File: src/rtl/fft_bfly_pipe.sv
// Two-stage pipelined radix-2 butterfly: full-precision add/sub, then round,
// arithmetic shift and saturate, with a global stall-based valid/ready handshake.
module fft_bfly_pipe #(
  parameter int unsigned DW    = 16,
  parameter int unsigned LANES = 8,
  parameter int unsigned SHIFT = 4,
  parameter int unsigned RND   = 0
) (
  input  logic                    clk,
  input  logic                    rst,
  input  logic                    in_valid,
  output logic                    in_ready,
  input  logic [4*LANES*DW-1:0]   in_data,
  output logic                    out_valid,
  input  logic                    out_ready,
  output logic [4*LANES*DW-1:0]   out_data,
  input  logic                    ovf_clr,
  output logic                    ovf_sticky,
  output logic [15:0]             beat_cnt
);

  localparam int unsigned PW     = 2 * DW;
  localparam int unsigned NPTS   = 2 * LANES;
  localparam int unsigned BUSW   = 4 * LANES * DW;
  localparam int unsigned SW     = DW + 1;
  localparam int unsigned XW     = DW + 2;
  localparam int unsigned RND_SH = (SHIFT > 0) ? SHIFT - 1 : 0;

  localparam logic signed [XW-1:0] RND_ADD =
    ((RND != 0) && (SHIFT > 0)) ? (XW'(1) << RND_SH) : '0;
  localparam logic signed [XW-1:0] SAT_MAX = {3'b000, {(DW-1){1'b1}}};
  localparam logic signed [XW-1:0] SAT_MIN = {3'b111, {(DW-1){1'b0}}};

  logic                 w_adv;
  logic signed [SW-1:0] w_s1_re [NPTS];
  logic signed [SW-1:0] w_s1_im [NPTS];
  logic signed [SW-1:0] r_s1_re [NPTS];
  logic signed [SW-1:0] r_s1_im [NPTS];
  logic                 r_s1_valid;
  logic [DW:0]          w_sat_re [NPTS];
  logic [DW:0]          w_sat_im [NPTS];
  logic [BUSW-1:0]      w_s2_data;
  logic                 w_clip;
  logic [BUSW-1:0]      r_s2_data;
  logic                 r_s2_valid;
  logic                 r_ovf;
  logic [15:0]          r_cnt;

  function automatic logic signed [SW-1:0] sext(input logic [DW-1:0] v);
    return {v[DW-1], v};
  endfunction

  // Returns {clipped, result}: optional rounding, arithmetic shift, saturation.
  function automatic logic [DW:0] scale_sat(input logic signed [SW-1:0] v);
    logic signed [XW-1:0] ext;
    logic signed [XW-1:0] sh;
    ext = {v[SW-1], v};
    ext = ext + RND_ADD;
    sh  = ext >>> SHIFT;
    if (sh > SAT_MAX)      return {1'b1, SAT_MAX[DW-1:0]};
    else if (sh < SAT_MIN) return {1'b1, SAT_MIN[DW-1:0]};
    else                   return {1'b0, sh[DW-1:0]};
  endfunction

  assign w_adv = !r_s2_valid || out_ready;

  // Stage 1 combinational: sum to even point, difference to odd point.
  always_comb begin
    for (int j = 0; j < NPTS; j++) begin
      w_s1_re[j] = '0;
      w_s1_im[j] = '0;
    end
    for (int j = 0; j < LANES; j++) begin
      w_s1_re[2*j]   = sext(in_data[(2*j)*PW+DW +: DW]) + sext(in_data[(2*j+1)*PW+DW +: DW]);
      w_s1_im[2*j]   = sext(in_data[(2*j)*PW +: DW])    + sext(in_data[(2*j+1)*PW +: DW]);
      w_s1_re[2*j+1] = sext(in_data[(2*j)*PW+DW +: DW]) - sext(in_data[(2*j+1)*PW+DW +: DW]);
      w_s1_im[2*j+1] = sext(in_data[(2*j)*PW +: DW])    - sext(in_data[(2*j+1)*PW +: DW]);
    end
  end

  // Stage 2 combinational: scale every component and flag any clipping.
  always_comb begin
    w_s2_data = '0;
    w_clip    = 1'b0;
    for (int j = 0; j < NPTS; j++) begin
      w_sat_re[j] = scale_sat(r_s1_re[j]);
      w_sat_im[j] = scale_sat(r_s1_im[j]);
      w_s2_data[j*PW+DW +: DW] = w_sat_re[j][DW-1:0];
      w_s2_data[j*PW +: DW]    = w_sat_im[j][DW-1:0];
      w_clip = w_clip | w_sat_re[j][DW] | w_sat_im[j][DW];
    end
  end

  always_ff @(posedge clk or posedge rst) begin
    if (rst) begin
      for (int j = 0; j < NPTS; j++) begin
        r_s1_re[j] <= '0;
        r_s1_im[j] <= '0;
      end
      r_s1_valid <= 1'b0;
      r_s2_data  <= '0;
      r_s2_valid <= 1'b0;
      r_ovf      <= 1'b0;
      r_cnt      <= '0;
    end else begin
      if (w_adv) begin
        for (int j = 0; j < NPTS; j++) begin
          r_s1_re[j] <= w_s1_re[j];
          r_s1_im[j] <= w_s1_im[j];
        end
        r_s1_valid <= in_valid;
        r_s2_data  <= w_s2_data;
        r_s2_valid <= r_s1_valid;
      end
      // A new clip on a valid beat beats a simultaneous clear.
      if (w_adv && r_s1_valid && w_clip) r_ovf <= 1'b1;
      else if (ovf_clr)                  r_ovf <= 1'b0;
      if (r_s2_valid && out_ready) r_cnt <= r_cnt + 16'd1;
    end
  end

  assign in_ready   = w_adv;
  assign out_valid  = r_s2_valid;
  assign out_data   = r_s2_data;
  assign ovf_sticky = r_ovf;
  assign beat_cnt   = r_cnt;

endmodule

File: config.mk
export PLATFORM = ihp-sg13g2
export DESIGN_NAME = fft_bfly_pipe
export DESIGN_NICKNAME = d
export VERILOG_FILES = /design/src/rtl/fft_bfly_pipe.sv
export SDC_FILE = /design/constraint.sdc
export NUM_CORES = 2
export LEC_CHECK = 0
export BUFFER_PORTS_ARGS = -buffer_cell sg13g2_buf_2
export CAP_MARGIN = 20
export CORE_ASPECT_RATIO = 1.4
export CORE_MARGIN = 20
export CORE_UTILIZATION = 58
export CTS_BUF_LIST = sg13g2_buf_4 sg13g2_buf_8
export CTS_CLUSTER_SIZE = 5
export DETAILED_ROUTE_END_ITERATION = 16
export HOLD_SLACK_MARGIN = 0.08
export PLACE_DENSITY = 0.93
export SYNTH_ARGS = -nofsm -noshare
export SYNTH_HDL_FRONTEND = slang
export SYNTH_SLANG_ARGS = --single-unit
File: constraint.sdc
create_clock -name clk -period 22 [get_ports clk]
set_input_delay 1.1 -clock clk [delete_from_list [all_inputs] [get_ports clk]]
set_output_delay 1.1 -clock clk [all_outputs]
set_load 0.01 [all_outputs]
* After elaboration in Yosys (flattened, before gate mapping)
Index checks and enable logic that the tools add are counted.
** Storage, ports and cells
- Bits in registers :: 1075
- Bits in latches :: 0
- Memory bits (writable) :: 0
- Memory bits (read-only) :: 0
- Input bits :: 517
- Output and inout bits :: 531
- Logic and storage cells :: 237
- Memories kept :: 0
** Operators by class
- $add $sub $neg :: 33
- $mul :: 0
- Div/mod/pow operators :: 0
- Order comparisons :: 64
- Equal/unequal tests :: 0
- Shift operators :: 0
- Mux-type cells :: 66
- Bitwise operators :: 31
- Reduce and logical (&&, ||, !) cells :: 6
** Operator list (count)
- 17-bit 2-to-1 mux :: 64
- 13-bit by 16-bit greater-than comparator with 1-bit output (second input constant) :: 32
- 13-bit by 16-bit < comparator with 1-bit output (second input constant) :: 32
- 16-bit by 16-bit adder with 17-bit output :: 16
- 16-bit by 16-bit subtractor with 17-bit output :: 16
- 1-bit OR :: 31
- 16-bit by 1-bit adder with 16-bit output (second input constant) :: 1
- 1-bit logical AND :: 3
- 1-bit 2-to-1 mux :: 2
- 2-bit nonzero test :: 1
- 1-bit logical NOT :: 1
- 1-bit logical OR :: 1

* Depth between registers and ports, before layout
- Depth in word-level cells :: 36
- Depth in mapped cells :: 18
- Gate-level depth less buffers :: 13

* Least setup slack after synthesis
No wires, ideal clock.
- Kind :: input to output
- From :: input out_ready
- To :: output in_ready
- Data arrival time :: 1.979 ns
- Data required time :: 20.900 ns
- Path slack :: 18.921 ns
- Stages on the path :: 8
- Buffers on the path :: 6
- Cell sequence :: buf_1 > nor2b_1 > buf_1 > inv_1 > buf_1 > buf_1 > buf_1 > buf_1
** On the way
- Cells in the longest elaborated chain, start to end :: 1
** Ends and longest elaborated chain
- from (decl) :: line 15 : input logic out_ready,
- 1-bit logical OR :: line 65 : assign w_adv = !r_s2_valid || out_ready;
- to (decl) :: line 12 : output logic in_ready,
Every way passes these cells.

==> out/qor.yml <==
status: "finished, violations left"
failed_checks: "fanout limit"
die_area_mm2: 0.1907
slew_viol_final: 0
worst_setup_path_end_kind: "asynchronous set/reset pin"
min_path_type: "reg2reg"
cts_max_level: 5
cp.arrival_ns: 4.01
synth.cell_area_mm2: 0.09105
layout_commonest_cell: "buf_2"
io_buffers: 1045
drv_fanout: 1
postCtsHoldBufs: 0
busiest_layer: "Metal2"
postSynthAreaPerCell_um2: 15.72
setup_viol: 0
synth_warnings: 1
ant_nets: 0
cp_max_fo: 8
ys_types: 39
synth_ff_type: "dfrbpq_1"
viasPerCell: 6.894
num_vias: 46435
antenna_found_initial: 0
wl_mm: 230.4
max_slew_margin: 0.6941
cp-start-kind: "input pin"
post-route-min-period_ns: 3.741
area_growth_pct: 13.39
finalHoldViolations: 0
syn_inst: 5792
max-cap-violations: 0
num_io_pins: 1048
start_util: 0.5853
cts_sinks: 850
cts_setup_buffers: 0
cts_buffer_depth: 4
synth_nets: 6309
metal4_usage: 0.03020
clockRootBuffer: "buf_8"
mostFrequentLayoutCells: "buf_2, dfrbpq_1, nor2_1"
tritoncts: "done"
num_antenna_cells: 0
layout.nets: 7241
die_width_um: 374.9
numCtsBuffers: 220
first_global_vias: 42872
grt_start_max_net_pins: 17
finalCritPeriodShare: 0.1700
dp_hpwl_mm: 181.9
cp.required_ns: 22.27
grt_setup_unrepaired: "no"
layout-drive-gt1-share: 0.1925
drt_iter0_drc: 4219
grt_overflow: 0
place.gp.congestion: 0.6930
clock.fmax_mhz: 267.3
drc_errors: 0
clock_skew_ns: 0.02023
post-place-ws_ns: 17.68
clock_latency_ns: 0.46
ys_ff_latch: 850
dieHeight_um: 508.8
grt_usage: 0.1501
ir_drop_v: 0.0006236
worst_pin_slew_ns: 0.7671
firstDrtPassIters: 6
p_per_area_mw_per_mm2: 48.82
wire_per_inst_um: 34.21
synth.yosys.seq_area_share: 0.4573
final_cell_area_mm2: 0.1032
grtUsagemetal3: 0.1968
place_area_mm2: 0.09776
timing.final.ws_setup_ns: 18.26
tap-cell-count: 0
critPathKind: "in2async"
rows: 123
grtUsagemetal2: 0.3983
clk_pin_slew_ns: 0.03
cts_resized: 0
core_area_mm2: 0.1556
finalSetupTns_ns: 0
grt_first_pass_wirelength_mm: 334.2
power.leakage_nw: 4145
-- synth_stat cells (6+ instances only) --
cell type | number | area (µm²)
a21o_1 | 73 | 927.2
a21oi_1 | 517 | 4690
a221oi_1 | 119 | 1727
a22oi_1 | 51 | 553.3
and2_1 | 65 | 589.7
and3_1 | 24 | 304.8
and4_1 | 10 | 145.2
buf_1 | 658 | 4776
buf_2 | 16 | 145.2
buf_4 | 11 | 159.7
buf_8 | 14 | 330.2
dfrbpq_1 | 850 | 41640
inv_1 | 251 | 1366
mux2_1 | 440 | 7983
nand2_1 | 443 | 3215
nand2b_1 | 156 | 1415
nand3_1 | 98 | 889.1
nand3b_1 | 21 | 266.7
nand4_1 | 39 | 424.6
nor2_1 | 573 | 4159
nor2b_1 | 162 | 1470
nor3_1 | 116 | 1052
nor3_2 | 6 | 97.98
nor4_1 | 25 | 272.2
o21ai_1 | 443 | 4019
or2_1 | 68 | 616.9
or3_1 | 19 | 241.3
xnor2_1 | 364 | 5284
xor2_1 | 142 | 2061
-- metrics by stage --
stage          total power, mW  instances  hold slack [ns]  utilization
5_1_grt                  5.197       6736           0.2954       0.6637
6_report                 5.040       6736           0.2813       0.6637
3_3_place_gp             3.729       6502           0.2681       0.6285
3_5_place_dp             3.779       6502           0.2717       0.6285
2_1_floorplan            3.441       5792           0.2620            -
4_1_cts                  5.027       6736           0.2833       0.6637
-- worst paths after layout --
| path | to | startpoint | slack, ns | depth (start not counted) |
|---|---|---|---|---|
| min reg2reg | r_s1_re[13] | r_s1_re[13] | 0.28 | 2 |
| max in group clk | r_s1_im[126] | out_ready | 18.26 | 15 |
| max reg2reg | r_s1_im[126] | out_valid | 18.68 | 14 |
| min in group asynchronous | out_data[5] | rst | 1.04 | 2 |
| min | r_s1_re[13] | r_s1_re[13] | 0.28 | 2 |
| max | r_s1_re[4] | rst | 18.26 | 13 |
-- cells by family after synthesis --
logic type	after synthesis	share of synthesized area
muxes	440	0.08768
other	1	0.00007971
DFF	850	0.4573
and+or+nand+nor	1838	0.1685
xor gates and xnor gates	506	0.08067
buffers and inverters	953	0.07467
AOI/OAI and AO/OA	1204	0.1310
-- final cells by class --
type / instances / area, µm²
inverter: 254 / 1388
fill: 6683 / 52310
sequential: 850 / 41640
multi-input combinational: 3988 / 42600
tie: 1 / 7.258
clock buffer: 232 / 5472
clock inverter: 2 / 10.89
timing repair buffer: 1409 / 12120
-- registers in the layout, indices dropped and copies added (netlist names) --
signal and flops:
beat_cnt 16, r_s1_valid 1, r_s1_im 208, out_data 416
r_s1_re 208, out_valid 1
-- report_power, final --
group / total (mW) / internal, mW / switching [mW]
logic: 1.00 / 0.459 / 0.542
registers: 2.80 / 2.60 / 0.192
clock network: 1.24 / 0.773 / 0.468
-- routing by layer --
| metal | wire (µm) | share of wire |
|---|---|---|
| Metal5 | 342 | 0.0015 |
| Metal4 | 26570 | 0.12 |
| Metal3 | 85870 | 0.37 |
| Metal2 | 117600 | 0.51 |
-- critical path, cell delays in order --
cell and delay [ns]:
buf_2 0.06, inv_1 0.18, buf_1 0.25, buf_1 0.23, buf_1 0.26, buf_1 0.25, buf_1 0.21, buf_1 0.27
buf_1 0.25, buf_1 0.24, buf_1 0.25, buf_1 0.22, buf_1 0.24
(Power assumes the default switching activity.)
